--- config.mk ---
export PLATFORM = asap7
export DESIGN_NAME = lcd_ctrl_flat
export DESIGN_NICKNAME = d
export VERILOG_FILES = /design/src/rtl/lcd_pkg.sv /design/src/rtl/lcd_ctrl_if.sv /design/src/rtl/lcd_init_rom.sv /design/src/rtl/lcd_ctrl.sv /design/src/flat_wrapper.sv
export SDC_FILE = /design/constraint.sdc
export NUM_CORES = 1
export LEC_CHECK = 0
export ABC_AREA = 0
export BUFFER_PORTS_ARGS = -buffer_cell BUFx2_ASAP7_75t_R
export CAP_MARGIN = 5
export CORE_MARGIN = 1
export CORE_UTILIZATION = 59
export CORNER = BC
export DETAILED_ROUTE_END_ITERATION = 12
export GPL_ROUTABILITY_DRIVEN = 0
export PLACE_DENSITY = 0.82
export SLEW_MARGIN = 40
export SYNTH_ARGS = -nofsm -noshare
export SYNTH_HDL_FRONTEND = slang
export SYNTH_SLANG_ARGS = --single-unit
--- constraint.sdc ---
# times in ps, capacitances in fF
create_clock -name i_clk -period 250 [get_ports i_clk]
set_input_delay 0 -clock i_clk [delete_from_list [all_inputs] [get_ports i_clk]]
set_output_delay 0 -clock i_clk [all_outputs]
set_load 0.5 [all_outputs]
--- src/rtl/lcd_pkg.sv ---
// rtl/lcd_pkg.sv - shared types, command bytes and helpers for the LCD write controller
package lcd_pkg;

  typedef enum logic [2:0] {
    IDLE      = 3'd0,
    SETUP     = 3'd1,
    PULSE     = 3'd2,
    HOLD      = 3'd3,
    EXEC      = 3'd4,
    INIT_WAIT = 3'd5
  } lcd_state_e;

  localparam logic [7:0] CMD_CLEAR     = 8'h01;
  localparam logic [7:0] CMD_FUNC_8B2L = 8'h38;
  localparam logic [7:0] CMD_DISP_ON   = 8'h0C;
  localparam logic [7:0] CMD_ENTRY_INC = 8'h06;

  localparam int INIT_LEN = 6;

  function automatic int max_of(input int a, input int b);
    return (a > b) ? a : b;
  endfunction

  // Clear (0x01) and return-home (0x02/0x03) need the long execution wait.
  function automatic logic is_long_cmd(input logic rs, input logic [7:0] data);
    return !rs && (data[7:2] == 6'd0) && (data != 8'd0);
  endfunction

endpackage

--- src/rtl/lcd_ctrl_if.sv ---
// rtl/lcd_ctrl_if.sv - byte write handshake between the LSU side and the LCD controller
interface lcd_ctrl_if;

  logic       wr_vld;
  logic       wr_rs;
  logic [7:0] wr_data;
  logic       wr_rdy;
  logic       busy;

  modport master (
    output wr_vld, wr_rs, wr_data,
    input  wr_rdy, busy
  );

  modport slave (
    input  wr_vld, wr_rs, wr_data,
    output wr_rdy, busy
  );

endinterface

--- src/rtl/lcd_init_rom.sv ---
// rtl/lcd_init_rom.sv - power-on command table for the LCD controller
module lcd_init_rom
  import lcd_pkg::*;
(
  input  logic [2:0] index,
  output logic [7:0] cmd
);

  always_comb begin
    cmd = CMD_FUNC_8B2L;
    case (index)
      3'd0, 3'd1, 3'd2: cmd = CMD_FUNC_8B2L;
      3'd3:             cmd = CMD_DISP_ON;
      3'd4:             cmd = CMD_CLEAR;
      3'd5:             cmd = CMD_ENTRY_INC;
      default:          cmd = CMD_FUNC_8B2L;
    endcase
  end

endmodule

--- src/rtl/lcd_ctrl.sv ---
// rtl/lcd_ctrl.sv - HD44780 8-bit write sequencer with busy status
// Optional power-on init sequence enabled by defining LCD_INIT_EN.
module lcd_ctrl
  import lcd_pkg::*;
#(
  parameter int T_SETUP_CYC = 2,
  parameter int T_EN_CYC    = 12,
  parameter int T_HOLD_CYC  = 2,
  parameter int T_EXEC_CYC  = 1850,
  parameter int T_CLR_CYC   = 76000
) (
  input  logic        i_clk,
  input  logic        i_rst,
  lcd_ctrl_if.slave   wr,
  output logic        o_lcd_on,
  output logic        o_lcd_en,
  output logic        o_lcd_rs,
  output logic        o_lcd_rw,
  output logic [7:0]  o_lcd_data
);

  localparam int T_MAX = max_of(max_of(max_of(T_SETUP_CYC, T_EN_CYC),
                                       max_of(T_HOLD_CYC, T_EXEC_CYC)), T_CLR_CYC);
  localparam int CW = $clog2(T_MAX) + 1;

  typedef logic [CW-1:0] cnt_t;

  localparam cnt_t LD_SETUP = cnt_t'(T_SETUP_CYC - 1);
  localparam cnt_t LD_EN    = cnt_t'(T_EN_CYC - 1);
  localparam cnt_t LD_HOLD  = cnt_t'(T_HOLD_CYC - 1);
  localparam cnt_t LD_EXEC  = cnt_t'(T_EXEC_CYC - 1);
  localparam cnt_t LD_CLR   = cnt_t'(T_CLR_CYC - 1);

  lcd_state_e state, state_n;
  cnt_t       cnt, cnt_n;
  logic       en_q, en_n;
  logic       rs_q, rs_n;
  logic [7:0] data_q, data_n;
  logic       rdy_q, rdy_n;
  logic       cnt_done;

`ifdef LCD_INIT_EN
  logic [2:0] init_idx, init_idx_n;
  logic       init_pend, init_pend_n;
  logic [7:0] rom_cmd;

  lcd_init_rom u_init_rom (
    .index (init_idx),
    .cmd   (rom_cmd)
  );
`endif

  assign cnt_done = (cnt == '0);

  always_comb begin
    state_n = state;
    cnt_n   = cnt;
    en_n    = 1'b0;
    rs_n    = rs_q;
    data_n  = data_q;
    rdy_n   = rdy_q;
`ifdef LCD_INIT_EN
    init_idx_n  = init_idx;
    init_pend_n = init_pend;
`endif

    case (state)
      IDLE: begin
`ifdef LCD_INIT_EN
        if (init_pend) begin
          state_n = INIT_WAIT;
          cnt_n   = LD_CLR;
        end else
`endif
        if (wr.wr_vld && rdy_q) begin
          state_n = SETUP;
          cnt_n   = LD_SETUP;
          rs_n    = wr.wr_rs;
          data_n  = wr.wr_data;
          rdy_n   = 1'b0;
        end
      end

      SETUP: begin
        if (cnt_done) begin
          state_n = PULSE;
          cnt_n   = LD_EN;
          en_n    = 1'b1;
        end else begin
          cnt_n = cnt - cnt_t'(1);
        end
      end

      PULSE: begin
        if (cnt_done) begin
          state_n = HOLD;
          cnt_n   = LD_HOLD;
        end else begin
          en_n  = 1'b1;
          cnt_n = cnt - cnt_t'(1);
        end
      end

      HOLD: begin
        if (cnt_done) begin
          state_n = EXEC;
          cnt_n   = is_long_cmd(rs_q, data_q) ? LD_CLR : LD_EXEC;
        end else begin
          cnt_n = cnt - cnt_t'(1);
        end
      end

      EXEC: begin
        if (cnt_done) begin
`ifdef LCD_INIT_EN
          // Init commands chain straight into the next SETUP with no idle cycle.
          if (init_pend && (init_idx != 3'(INIT_LEN))) begin
            state_n    = SETUP;
            cnt_n      = LD_SETUP;
            rs_n       = 1'b0;
            data_n     = rom_cmd;
            init_idx_n = init_idx + 3'd1;
          end else begin
            init_pend_n = 1'b0;
            state_n     = IDLE;
            rdy_n       = 1'b1;
          end
`else
          state_n = IDLE;
          rdy_n   = 1'b1;
`endif
        end else begin
          cnt_n = cnt - cnt_t'(1);
        end
      end

`ifdef LCD_INIT_EN
      INIT_WAIT: begin
        if (cnt_done) begin
          state_n    = SETUP;
          cnt_n      = LD_SETUP;
          rs_n       = 1'b0;
          data_n     = rom_cmd;
          init_idx_n = init_idx + 3'd1;
        end else begin
          cnt_n = cnt - cnt_t'(1);
        end
      end
`endif

      default: begin
        state_n = IDLE;
        cnt_n   = '0;
      end
    endcase
  end

  always_ff @(posedge i_clk) begin
    if (i_rst) begin
      state  <= IDLE;
      cnt    <= '0;
      en_q   <= 1'b0;
      rs_q   <= 1'b0;
      data_q <= 8'd0;
`ifdef LCD_INIT_EN
      rdy_q     <= 1'b0;
      init_idx  <= 3'd0;
      init_pend <= 1'b1;
`else
      rdy_q  <= 1'b1;
`endif
    end else begin
      state  <= state_n;
      cnt    <= cnt_n;
      en_q   <= en_n;
      rs_q   <= rs_n;
      data_q <= data_n;
      rdy_q  <= rdy_n;
`ifdef LCD_INIT_EN
      init_idx  <= init_idx_n;
      init_pend <= init_pend_n;
`endif
    end
  end

  assign wr.wr_rdy  = rdy_q;
  assign wr.busy    = ~rdy_q;
  assign o_lcd_on   = 1'b1;
  assign o_lcd_rw   = 1'b0;
  assign o_lcd_en   = en_q;
  assign o_lcd_rs   = rs_q;
  assign o_lcd_data = data_q;

endmodule

--- src/flat_wrapper.sv ---
// flat-port wrapper written by rule: the top's interface ports become plain ports
module lcd_ctrl_flat import lcd_pkg::*;
#(
  parameter int T_SETUP_CYC = 2,
  parameter int T_EN_CYC    = 12,
  parameter int T_HOLD_CYC  = 2,
  parameter int T_EXEC_CYC  = 1850,
  parameter int T_CLR_CYC   = 76000
)
  (i_clk, i_rst, o_lcd_on, o_lcd_en, o_lcd_rs, o_lcd_rw, o_lcd_data, wr_wr_vld, wr_wr_rs, wr_wr_data, wr_wr_rdy, wr_busy);
  lcd_ctrl_if wr_i ();
  input  logic i_clk;
  input  logic i_rst;
  output logic o_lcd_on;
  output logic o_lcd_en;
  output logic o_lcd_rs;
  output logic o_lcd_rw;
  output logic [7:0] o_lcd_data;
  input wire logic [$bits(wr_i.wr_vld)-1:0] wr_wr_vld;
  input wire logic [$bits(wr_i.wr_rs)-1:0] wr_wr_rs;
  input wire logic [$bits(wr_i.wr_data)-1:0] wr_wr_data;
  output wire logic [$bits(wr_i.wr_rdy)-1:0] wr_wr_rdy;
  output wire logic [$bits(wr_i.busy)-1:0] wr_busy;
  assign wr_i.wr_vld = wr_wr_vld;
  assign wr_i.wr_rs = wr_wr_rs;
  assign wr_i.wr_data = wr_wr_data;
  assign wr_wr_rdy = wr_i.wr_rdy;
  assign wr_busy = wr_i.busy;
  lcd_ctrl #(.T_SETUP_CYC(T_SETUP_CYC), .T_EN_CYC(T_EN_CYC), .T_HOLD_CYC(T_HOLD_CYC), .T_EXEC_CYC(T_EXEC_CYC), .T_CLR_CYC(T_CLR_CYC)) u_core (.i_clk(i_clk), .i_rst(i_rst), .wr(wr_i), .o_lcd_on(o_lcd_on), .o_lcd_en(o_lcd_en), .o_lcd_rs(o_lcd_rs), .o_lcd_rw(o_lcd_rw), .o_lcd_data(o_lcd_data));
endmodule
After elaboration in Yosys (flattened, before gate mapping) --
Cells that the tools add are included.
Cells by class: add/sub/neg operators 1, eq/ne operators 10, muxes and demuxes 19, bitwise logic cells 1, reductions and logical operators 13
Operators with widths (number):
- $mux W18 | 5
- $pmux W18 S5 | 1
- $logic_not A18 Y1 | 1
- $sub A18 B1 Y18 const B | 1
- $mux W17 | 1
- $mux W3 | 5
- $pmux W3 S5 | 1
- $ne A2 B1 Y1 const B | 5
- $reduce_bool A8 Y1 | 1
- $eq A3 B2 Y1 const B | 2
- $logic_not A6 Y1 | 1
- $reduce_and A5 Y1 | 1
- $mux W1 | 4
- $pmux W1 S2 | 2
- $reduce_and A2 Y1 | 2
- $eq A3 B1 Y1 const B | 1
- $eq A3 B3 Y1 const B | 1
- $logic_and A1 B1 Y1 | 3
- $logic_not A3 Y1 | 1
- $reduce_and A3 Y1 | 1
- $ne A2 B2 Y1 const B | 1
- $reduce_bool A2 Y1 | 1
- $logic_not A1 Y1 | 1
- $not A1 Y1 | 1
Storage, ports and cells: flip-flop bits (word level) 32, input bits 12, output and inout bits 14, logic and storage cells 50

Depth between registers and ports, before layout --
Gate-level depths: netlist of run 1.
depth in word-level cells 6, depth in mapped cells 8, depth with buffers taken out 5

Least setup slack after synthesis of run 1 --
No wires, ideal clock.
kind register to register, start point register u_core.cnt[0], end point register u_core.state[0], setup time 15.1 ps, data arrival time 190.6 ps, required time 234.9 ps, path slack 44.4 ps, cell stages (with the launch flop) 8, buffers on the path 2, clock period less this slack 205.6 ps, cell sequence DFFHQNx1 -> AND5x2 -> BUFx6f -> AND2x4 -> BUFx4f -> AO21x1 -> AND4x1 -> OA21x2
On the way: word-level cells in the longest chain between the ends 3, elaborated cells between the ends (all ways) 6, classes of those cells 4 x eq/ne; 2 x reduce/logical
Ends and longest elaborated chain:
- start: declaration | RTL line lcd_ctrl.sv:35 | cnt_t cnt, cnt_n;
- start signal: assignment | RTL line lcd_ctrl.sv:174 | cnt <= cnt_n;
- $logic_not A18 Y1 (*) | RTL line lcd_ctrl.sv:53 | assign cnt_done = (cnt == '0);
- $ne A2 B1 Y1 (no line)
- $reduce_and A5 Y1 (no line) (*)
- end signal: assignment | RTL line lcd_ctrl.sv:173 | state <= state_n;
- end: declaration | RTL line lcd_ctrl.sv:34 | lcd_state_e state, state_n;
Mark *: on every way between the ends. The rest lies on a longest branch, timed or not. A chain may end at the register's enable or synchronous reset.

Worst setup path after layout of run 1 --
start point register u_core.state[1], end point register u_core.cnt[10]
On the way: word-level cells in the longest chain between the ends 3, elaborated cells between the ends (all ways) 9, classes of those cells 6 x eq/ne; 1 x mux; 2 x reduce/logical
Ends and longest elaborated chain:
- $eq A3 B3 Y1 / $logic_not A3 Y1 (equally long branches) | RTL line lcd_ctrl.sv:67 | case (state)
- $ne A2 B2 Y1 (no line) / $ne A2 B1 Y1 (equally long branches)
- $reduce_and A2 Y1 (no line)
Parallel ways exist; a longest one is shown, timed or not.

==> reports/qor.yml, run 1 <==
outcome:
  status: "finished, final reports clean"
cells_and_area:
  syn2layout_area_growth_pct: 16.0
  final_common_cell: "BUFx2"
  finalNetCount: 285
  antenna_cells: 0
  final_layout_size_suffix_gt1_share_pct: 42.7
  layout_common_cells: "BUFx2 (50), DFFHQNx1 (32), AND3x1 (19), INVx1 (18)"
logic_synthesis:
  syn_nets: 245
  ys_seq_elements: 32
  synth_comb_area_leader: "compound AO/OA/AOI/OAI gates"
  synth_fa_ha_area_share_pct: 0
  yosysTopAreaCell: "DFFHQNx1"
  synth-main-ff-cell: "DFFHQNx1"
  ys_seq_area_share_pct: 31.9
  synthSimpleGateAreaFrac_pct: 27.6
  avgSynthCellArea_um2: 0.126
  async_flop_share_pct: 0
  ys_warn_count: 1
  synth_area_um2: 29.3
  synth-compound-area-share_pct: 29.3
  ys_types: 35
  synth_cells: 233
  yosysTopAreaCellShare_pct: 31.9
  synthXorXnorAreaFrac_pct: 1.69
  ys_top_cells_by_area: "DFFHQNx1 (32%), AOI21x1 (6.4%), AND3x1 (5.7%), OA21x2 (5.2%), AO21x1 (5.1%)"
floorplanning:
  die_w_um: 9.04
  dieArea_um2: 81.8
  die_height_um: 9.04
  io_pins: 26
  rows: 25
  start_util_pct: 62.3
  core_area_um2: 47.0
detailed_routing:
  vias: 2283
  vias_per_cell: 7.05
  wl_per_cell_um: 1.83
  drt-pass1-iter-count: 3
  wl_um: 592
  ant_nets: 0
  drcViolationCount: 0
  drt_iter0_drc: 42
global_routing:
  grt_pass1_vias: 2163
  grt_max_degree: 20
  grt.overflow.total: 0
  grt_usage_pct: 9.61
  grt_first_pass_wirelength_um: 978
sta:
  finalCritPeriodShare_pct: 89.2
  fmax_mhz: 4490
  fin_crit_ps: 223
  fin_tns_setup_ps: 0
  worst_pin_slew_ps: 69.3
  max_slew_margin_pct: 78.4
  drv_slew: 0
  finClkSkew_ps: 4.18
  setup_viol: 0
  rsz0062_at_grt: "false"
  hold_violations: 0
job:
  cap_violations: 0
critical_path:
  worstPathMaxFanout: 11
  rr_startpoint: "u_core.state[1]$_SDFFE_PP0P_"
  reg2reg_depth: 6
  critPathRequiredTime_ps: 281
  startpoint_type: "flip-flop"
  arrival_ps: 254
  worstReg2RegEnd: "u_core.cnt[10]$_SDFFE_PP0P_"
  cp-end-kind: "flip-flop"
  ff2ff_setup_slack_ps: 27
  critical_path_class: "flip-flop to flip-flop"
place:
  place.port_buffers: 23
  hpwlAfterDp_um: 408
worst_hold_path:
  hold-path-cell-count: 4
  holdPathEnd: "u_core.o_lcd_data[7]$_SDFFE_PP0P_"
  hold_start: "wr_wr_data[7]"
  hold_path.class: "input pin to flip-flop"
clock_network:
  cts_resized: 0
  htree_num_levels: 2
  cts.sinks: 32
  root_buffer: "BUFx2"
  cts_tree: "done"
  path_clk_slew_ps: 27
  numCtsBuffers: 5
  clk_latency_ps: 39
  cts_buffer_depth: 2
## cell families (layout without fill, tap and decap cells)
logic type / after synthesis / count (layout)
other: 2 / 2
flip-flops: 32 / 32
XOR/XNOR: 3 / 3
AND/OR/NAND/NOR: 82 / 82
buffers and inverters: 37 / 78
AO/OA/AOI/OAI: 77 / 77
## flip-flops by register name, summed over array words and instances (netlist names)
| name | cells |
|---|---|
| u_core.state | 3 |
| u_core.cnt | 18 |
| u_core.o_lcd_en | 1 |
| u_core.o_lcd_rs | 1 |
| u_core.wr.wr_rdy | 1 |
| u_core.o_lcd_data | 8 |
## Yosys cell counts (2+ instances only)
| library cell | instances |
|---|---|
| OR3x1 | 2 |
| NAND3x1 | 5 |
| OAI21x1 | 6 |
| BUFx2 | 10 |
| OAI22x1 | 2 |
| BUFx3 | 2 |
| AND2x2 | 13 |
| AO32x1 | 5 |
| AND3x1 | 19 |
| INVx1 | 18 |
| AND4x1 | 6 |
| OR2x2 | 8 |
| AOI21x1 | 16 |
| OA211x2 | 12 |
| NAND2x1 | 17 |
| AND5x1 | 3 |
| BUFx6f | 6 |
| OA21x2 | 15 |
| AND4x2 | 2 |
| OR5x1 | 2 |
| AO21x1 | 17 |
| NOR2x1 | 3 |
| DFFHQNx1 | 32 |
## per-stage QoR
| step | hold slack, ps | utilization [%] | setup slack [ps] | instance area (um2) | cells |
|---|---|---|---|---|---|
| global placement | 15.0 | 66.4 | 30.0 | 31.2 | 294 |
| global route | 1.26 | 72.2 | 20.0 | 34.0 | 324 |
| detailed placement | 14.5 | 66.4 | 27.9 | 31.2 | 294 |
| floorplan | 11.1 | - | 44.4 | 29.3 | 233 |
| CTS | 1.85 | 72.2 | 28.4 | 34.0 | 324 |
| finish | 2.14 | 72.2 | 27.1 | 34.0 | 324 |
## how the worst max path moves through the flow
stage | to | start | slack, ps
2_1_floorplan | u_core.state[0]$_SDFFE_PP0P_ | u_core.cnt[0]$_SDFFE_PP0P_ | 44
3_5_place_dp | u_core.cnt[7]$_SDFFE_PP0P_ | u_core.state[1]$_SDFFE_PP0P_ | 28
3_3_place_gp | u_core.cnt[7]$_SDFFE_PP0P_ | u_core.state[1]$_SDFFE_PP0P_ | 30
4_1_cts | u_core.cnt[10]$_SDFFE_PP0P_ | u_core.state[1]$_SDFFE_PP0P_ | 28
5_1_grt | u_core.cnt[9]$_SDFFE_PP0P_ | u_core.state[1]$_SDFFE_PP0P_ | 20
6_report | u_core.cnt[10]$_SDFFE_PP0P_ | u_core.state[1]$_SDFFE_PP0P_ | 27
## routing by layer
metal / GRT usage, % / wire length, um / up-vias
M2: 20.7 / 205 / 1213
M5: 2.73 / 20 / 0
M1: - / - / 903
M4: 3.13 / 56 / 19
M7: 0 / 0 / -
M6: 0 / 0 / 0
M3: 19.9 / 309 / 148
## worst max-delay path, cell delays in order (launching register included)
cell and delay, ps:
DFFHQNx1 67, NAND2x1 18, OR5x1 40, OA21x2 37, BUFx6f 24, AOI21x1 9
OA21x2 18
## final cells by class
cell class                      count  area (um2)
Tap cell                           50        1.46
Fill cell                         239        13.1
Clock inverter                      1      0.0729
Tie cell                            2      0.0875
Timing Repair Buffer               52        4.01
Clock buffer                        7        1.04
Multi-Input combinational cell    162        17.2
Sequential cell                    32        9.33
Inverter                           18       0.787
## what timing repair did
action / in CTS / in global routing
setup buffers: 0 / 0
hold buffers: 22 / 0
hold endpoints to repair: 15 / 0
Power of run 1 is left out: the tool's default activity adds up to more than one toggle a clock period on the data nets, which glitch-free logic cannot reach.
==> run 2, diff against run 1 <==
--- a/config.mk
+++ b/config.mk
@@ -8,12 +8,14 @@
 export ABC_AREA = 0
 export BUFFER_PORTS_ARGS = -buffer_cell BUFx2_ASAP7_75t_R
 export CAP_MARGIN = 5
+export CELL_PAD_IN_SITES_DETAIL_PLACEMENT = 0
+export CELL_PAD_IN_SITES_GLOBAL_PLACEMENT = 1
 export CORE_MARGIN = 1
-export CORE_UTILIZATION = 59
+export CORE_UTILIZATION = 42
 export CORNER = BC
 export DETAILED_ROUTE_END_ITERATION = 12
 export GPL_ROUTABILITY_DRIVEN = 0
-export PLACE_DENSITY = 0.82
+export PLACE_DENSITY_LB_ADDON = 0.1
 export SLEW_MARGIN = 40
 export SYNTH_ARGS = -nofsm -noshare
 export SYNTH_HDL_FRONTEND = slang
==> constraint.sdc (replaced) <==
# times in ps, capacitances in fF
create_clock -name i_clk -period 185 [get_ports i_clk]
set_input_delay 0 -clock i_clk [delete_from_list [all_inputs] [get_ports i_clk]]
set_output_delay 0 -clock i_clk [all_outputs]
set_load 0.5 [all_outputs]
==> run 2 against run 1 <==
- the flow now finishes with violations (negative setup slack)
- flip-flop and latch count did not move
- critical path depth fell by 1
- register-to-register slack got worse by 27 ps
- count of clock-buffer cells in the layout did not move
- die area rose by 31%
- non-clock buffer count rose by 54
- worst hold slack improved by 1.4 ps
==> reports/qor.yml, run 2 (synthesis results as in run 1) <==
outcome:
  status: "complete, but fails checks"
  violations: "negative setup slack"
detailed_routing:
  drcViolationCount: 0
  drt-pass1-iter-count: 4
  vias_per_cell: 6.30
  drt_iter0_drc: 62
  wl_um: 643
  ant_nets: 0
  vias: 2444
  wl_per_cell_um: 1.66
  wl_m4_um: 39
  routed-wl-m3_um: 315
  wl_m2_um: 272
cells_and_area:
  syn2layout_area_growth_pct: 35.8
  largest_reg_flops: 18
  seq_area_um2: 9.36
  finalNetCount: 339
  final_core_utilization_pct: 59.0
  final_common_cell: "BUFx3"
  final_cells: 388
  final_layout_size_suffix_gt1_share_pct: 56.1
  top_register: "u_core.cnt"
  multi_input_area_um2: 18.0
  antenna_cells: 0
  fillers: 381
  layout_common_cells: "BUFx3 (55), BUFx2 (50), DFFHQNx1 (30), INVx1 (18)"
sta:
  setup_viol: 2
  finClkSkew_ps: 2.99
  drv_slew: 0
  worst_pin_slew_ps: 42.9
  hold_violations: 0
  timing.hold.ws_ps: 3.51
  fmax_mhz: 5390
  worst_slack_ps: -0.370
  fin_crit_ps: 185
  finalCritPeriodShare_pct: 100
  rsz0062_at_grt: "true"
  max_slew_margin_pct: 86.6
global_routing:
  grt_pass1_vias: 2289
  grt.overflow.total: 0
  grt_max_degree: 20
  grt_usage_pct: 7.46
  grt_first_pass_wirelength_um: 1050
clock_network:
  clk_latency_ps: 38
  cts_tree: "done"
  numCtsBuffers: 5
  cts_buffer_depth: 2
  root_buffer: "BUFx2"
  htree_num_levels: 2
  cts.sinks: 32
  path_clk_slew_ps: 24
critical_path:
  critPathRequiredTime_ps: 216
  crit_chain: "AND5x2, AND5x2, OA211x2, AND3x1, OA21x2"
  slowest_stage: "DFFHQNx1"
  cp_top_family: "simple AND/OR/NAND/NOR gates"
  path_depth: 5
  critPathLaunch: "u_core.cnt[3]$_SDFFE_PP0P_"
  worstPathMaxFanout: 7
  arrival_ps: 217
  worstReg2RegEnd: "u_core.cnt[14]$_SDFFE_PP0P_"
  crit_end: "u_core.cnt[14]$_SDFFE_PP0P_"
  crit_top_cell: "AND5x2"
  path_buf_inv: 0
  critical_path_class: "flip-flop to flip-flop"
  cp-end-kind: "flip-flop"
  rr_startpoint: "u_core.cnt[3]$_SDFFE_PP0P_"
  ff2ff_setup_slack_ps: -0.4
  startpoint_type: "flip-flop"
  reg2reg_depth: 5
  worst_path_largest_cell_delay_ps: 45
floorplanning:
  die_w_um: 10.3
  start_util_pct: 43.5
  dieArea_um2: 107
  die_height_um: 10.3
  io_pins: 26
  rows: 30
  core_area_um2: 67.4
place:
  place_inst: 350
  hpwlAfterDp_um: 483
  place.port_buffers: 23
job:
  cap_violations: 0
worst_hold_path:
  hold_path.class: "input pin to flip-flop"
## run 2: cell count changes in the layout (fill, tap and decap cells not counted), moves of 2 or more
cell and delta:
AND3x1 -5, AND3x2 +2, AND3x4 +3, AND5x1 -2
AND5x2 +2, AO21x1 -2, AO21x2 +2, BUFx3 +50
BUFx6f +4, DFFHQNx1 -2, DFFHQNx2 +2
## run 2: worst register-to-register path, stage by stage (launching register included)
cell,delay [ps]
DFFHQNx1,45
AND5x2,40
AND5x2,29
OA211x2,29
AND3x1,21
OA21x2,16
## run 2: layout make-up
class | count | share of cell area, %
flip-flops and latches | 32 | 23.6
clock inverters | 1 | 0.183
multi-input cells | 162 | 45.3
clock buffers | 7 | 1.69
well taps | 60 | 4.40
tie cells | 2 | 0.220
repair buffers | 106 | 22.7
inverters | 18 | 1.98
## run 2: repair_timing
item	CTS	global route
gates resized for setup	2	9
hold endpoints to repair	15	0
hold buffers	21	0
endpoints found under the setup margin	21	25
pin swaps	2	9
setup buffers	4	6
## run 2: per-layer routing
layer / part of all wire, % / track usage, %
M2: 42 / 17.2
M3: 49 / 15.1
M4: 6.1 / 1.86
M5: 2.5 / 2.05
M6: 0 / 0
M7: 0 / 0
## run 2: worst min path at each step
stage                             start  slack, ps  cells past startpoint                                 to
after CTS                 wr_wr_data[2]          3                      4  u_core.o_lcd_data[2]$_SDFFE_PP0P_
after floorplan           wr_wr_data[0]         11                      1  u_core.o_lcd_data[0]$_SDFFE_PP0P_
after detailed placement          i_rst         15                      2         u_core.cnt[3]$_SDFFE_PP0P_
final                     wr_wr_data[7]          4                      4  u_core.o_lcd_data[7]$_SDFFE_PP0P_
after global routing      wr_wr_data[2]          2                      4  u_core.o_lcd_data[2]$_SDFFE_PP0P_
after global placement            i_rst         15                      2         u_core.cnt[3]$_SDFFE_PP0P_
## run 2: through the flow
stage,setup TNS [ps],area (um2),setup WS [ps]
after detailed placement,-185,36.0,-16.5
after global routing,-19.0,39.7,-3.46
after floorplan,-147,29.7,-14.5
final,-0.588,39.7,-0.370
after CTS,-0.423,38.8,-0.423
after global placement,-157,36.0,-13.8
Power of run 2 is left out for the same reason.
==> run 3, diff against run 2 <==
--- a/config.mk
+++ b/config.mk
@@ -5,13 +5,13 @@
 export SDC_FILE = /design/constraint.sdc
 export NUM_CORES = 1
 export LEC_CHECK = 0
-export ABC_AREA = 0
+export ABC_AREA = 1
 export BUFFER_PORTS_ARGS = -buffer_cell BUFx2_ASAP7_75t_R
 export CAP_MARGIN = 5
 export CELL_PAD_IN_SITES_DETAIL_PLACEMENT = 0
 export CELL_PAD_IN_SITES_GLOBAL_PLACEMENT = 1
 export CORE_MARGIN = 1
-export CORE_UTILIZATION = 42
+export CORE_UTILIZATION = 41
 export CORNER = BC
 export DETAILED_ROUTE_END_ITERATION = 12
 export GPL_ROUTABILITY_DRIVEN = 0
==> run 3 against run 2 <==
- the flow still finishes with violations (negative setup slack)
- sequential share of layout area increased by 0.47 points
- core utilization decreased by 0.86 points
- routed wire length decreased by 9.8%
- design area decreased by 2.1%
- global-route usage decreased by 0.38 points
- via count decreased by 7.4%
- count of clock-buffer cells in the layout increased by 1
- setup slack got worse by 4.4 ps
- flip-flop and latch count unchanged
==> reports/qor.yml, run 3 <==
cells_and_area:
  stdcell_area_um2: 38.9
  final_common_cell: "BUFx2"
  final_cells: 392
  multi_input_area_um2: 17.3
  fillers: 367
  largest_reg_flops: 18
  seq_area_um2: 9.35
  layout_common_cells: "BUFx2 (59), BUFx3 (42), INVx1 (31), DFFHQNx1 (31), NOR2x1 (29)"
  syn2layout_area_growth_pct: 37.9
  finalNetCount: 343
  antenna_cells: 0
  final_layout_size_suffix_gt1_share_pct: 48.8
  top_register: "u_core.cnt"
global_routing:
  grt_first_pass_wirelength_um: 969
  grt_max_degree: 13
  grt_usage_pct: 7.07
  grt_pass1_vias: 2160
  grt.overflow.total: 0
sta:
  fmax_mhz: 5270
  drv_slew: 0
  max_slew_margin_pct: 79.0
  setup_viol: 16
  worst_slack_ps: -4.73
  fin_tns_setup_ps: -44.5
  rsz0062_at_grt: "true"
  hold_violations: 0
  worst_pin_slew_ps: 67.3
  finClkSkew_ps: 3.13
  fin_crit_ps: 190
  finalCritPeriodShare_pct: 103
critical_path:
  ff2ff_setup_slack_ps: -5
  cp-end-kind: "flip-flop"
  arrival_ps: 217
  critical_path_class: "flip-flop to flip-flop"
  startpoint_type: "flip-flop"
  critPathRequiredTime_ps: 213
  worstPathMaxFanout: 8
logic_synthesis:
  yosysTopAreaCellShare_pct: 33.1
  synth_comb_area_leader: "simple AND/OR/NAND/NOR gates"
  synth_most_common_cell: "INVx1"
  ys_top_cells_by_area: "DFFHQNx1 (33%), NOR2x1 (9.6%), AOI21x1 (9.5%), OA21x2 (7.6%), NAND2x1 (5.9%)"
  synth_area_um2: 28.2
  ys_seq_elements: 32
  ys_warn_count: 1
  synth_fa_ha_area_share_pct: 0.465
  synth_commonest_cells: "INVx1 (33), DFFHQNx1 (32), NOR2x1 (31)"
  avgSynthCellArea_um2: 0.121
  yosysTopAreaCell: "DFFHQNx1"
  syn_nets: 246
  synthXorXnorAreaFrac_pct: 4.55
  synthSimpleGateAreaFrac_pct: 28.3
  synth_cells: 234
  async_flop_share_pct: 0
  ys_seq_area_share_pct: 33.1
  synth-main-ff-cell: "DFFHQNx1"
  synth-compound-area-share_pct: 25.5
  ys_types: 30
floorplanning:
  die_height_um: 10.3
  rows: 30
  die_w_um: 10.3
  dieArea_um2: 106
  io_pins: 26
  start_util_pct: 42.2
  core_area_um2: 66.9
detailed_routing:
  vias_per_cell: 5.78
  wl_m2_um: 245
  routed-wl-m3_um: 281
  ant_nets: 0
  drt_iter0_drc: 24
  drcViolationCount: 0
  vias: 2264
  wl_per_cell_um: 1.48
  wl_m4_um: 36
  drt-pass1-iter-count: 2
  wl_um: 580
place:
  placed_cell_area_um2: 34.9
  place_ws_ps: -7.36
  place.port_buffers: 23
  hpwlAfterDp_um: 413
  place_inst: 349
clock_network:
  htree_num_levels: 2
  cts.sinks: 32
  path_clk_slew_ps: 22
  cts_tree: "done"
  clk_latency_ps: 38
  root_buffer: "BUFx2"
  cts_buffer_depth: 2
  numCtsBuffers: 5
power:
  vdd_drop_max_uv: 12100
  p_per_area_nw_per_um2: 58400
  leakage_nw: 25.8
outcome:
  status: "complete, but fails checks"
  violations: "negative setup slack"
job:
  cap_violations: 0
worst_hold_path:
  hold_path.class: "input pin to flip-flop"
-- run 3: cell families after synthesis --
family,count (synthesis)
adder cells (fa/ha/maj),1
AO/OA/AOI/OAI,65
buffers and inverters,43
XOR/XNOR,8
other,2
flip-flops,32
AND/OR/NAND/NOR,83
-- run 3: area by class of cell --
type                       count  area share (%)
tap                           60            4.50
clock buffer                   8            1.61
multi-input combinational    157            44.5
inverter                      34            4.08
timing repair buffer          99            21.1
sequential                    32            24.0
tie                            2           0.225
-- run 3: critical path: stages, from the launching register on --
cell and delay (ps):
DFFHQNx1 42, NAND2x1 16, NOR2x1 15, NAND2x1 18
NOR2x1 18, NAND2x2 15, NAND2x2 15, INVx4 16
AOI22x1 11, AOI21x1 10
-- run 3: routing by layer --
layer | global-route usage (%) | vias up | part of all wire [%]
M1 | - | 943 | -
M2 | 15.9 | 1218 | 42
M3 | 14.1 | 88 | 48
M4 | 2.17 | 15 | 6.2
M5 | 2.14 | 0 | 2.8
M6 | 0 | 0 | 0
M7 | 0 | - | 0
-- run 3: worst paths after layout --
path | start | to | cells after the start
max reg2reg | u_core.cnt[8]$_SDFFE_PP0P_ | u_core.cnt[1]$_SDFFE_PP0P_ | 9
min | i_rst | u_core.cnt[13]$_SDFFE_PP0P_ | 4
min reg2reg | u_core.state[0]$_SDFFE_PP0P_ | u_core.state[0]$_SDFFE_PP0P_ | 1
max | u_core.cnt[8]$_SDFFE_PP0P_ | u_core.cnt[1]$_SDFFE_PP0P_ | 9
-- run 3: metrics by stage --
| stage | utilization (%) | total power [W] | hold WS, ps |
|---|---|---|---|
| 2_1_floorplan | - | 0.00160 | 5.57 |
| 3_3_place_gp | 52.2 | 0.00199 | 17.1 |
| 3_5_place_dp | 52.2 | 0.00199 | 17.2 |
| 4_1_cts | 56.9 | 0.00219 | 1.10 |
| 5_1_grt | 58.1 | 0.00235 | 1.75 |
| 6_report | 58.1 | 0.00227 | 1.87 |
-- run 3: power by group --
part,switching (W),total (W),internal (W)
combinational,0.000842,0.00163,0.000791
clock,0.0000919,0.000155,0.0000630
sequential,0.0000605,0.000483,0.000422
-- run 3: repair_timing --
action                     4_1_cts  5_1_grt
hold endpoints to repair        17        0
setup endpoints to repair       17       19
pin swaps                        6       10
setup buffers                    2        3
hold buffers                    29        0
cloned                           1        0
gates resized for setup          5        8
Note: power is estimated with default switching activity, not from simulation.
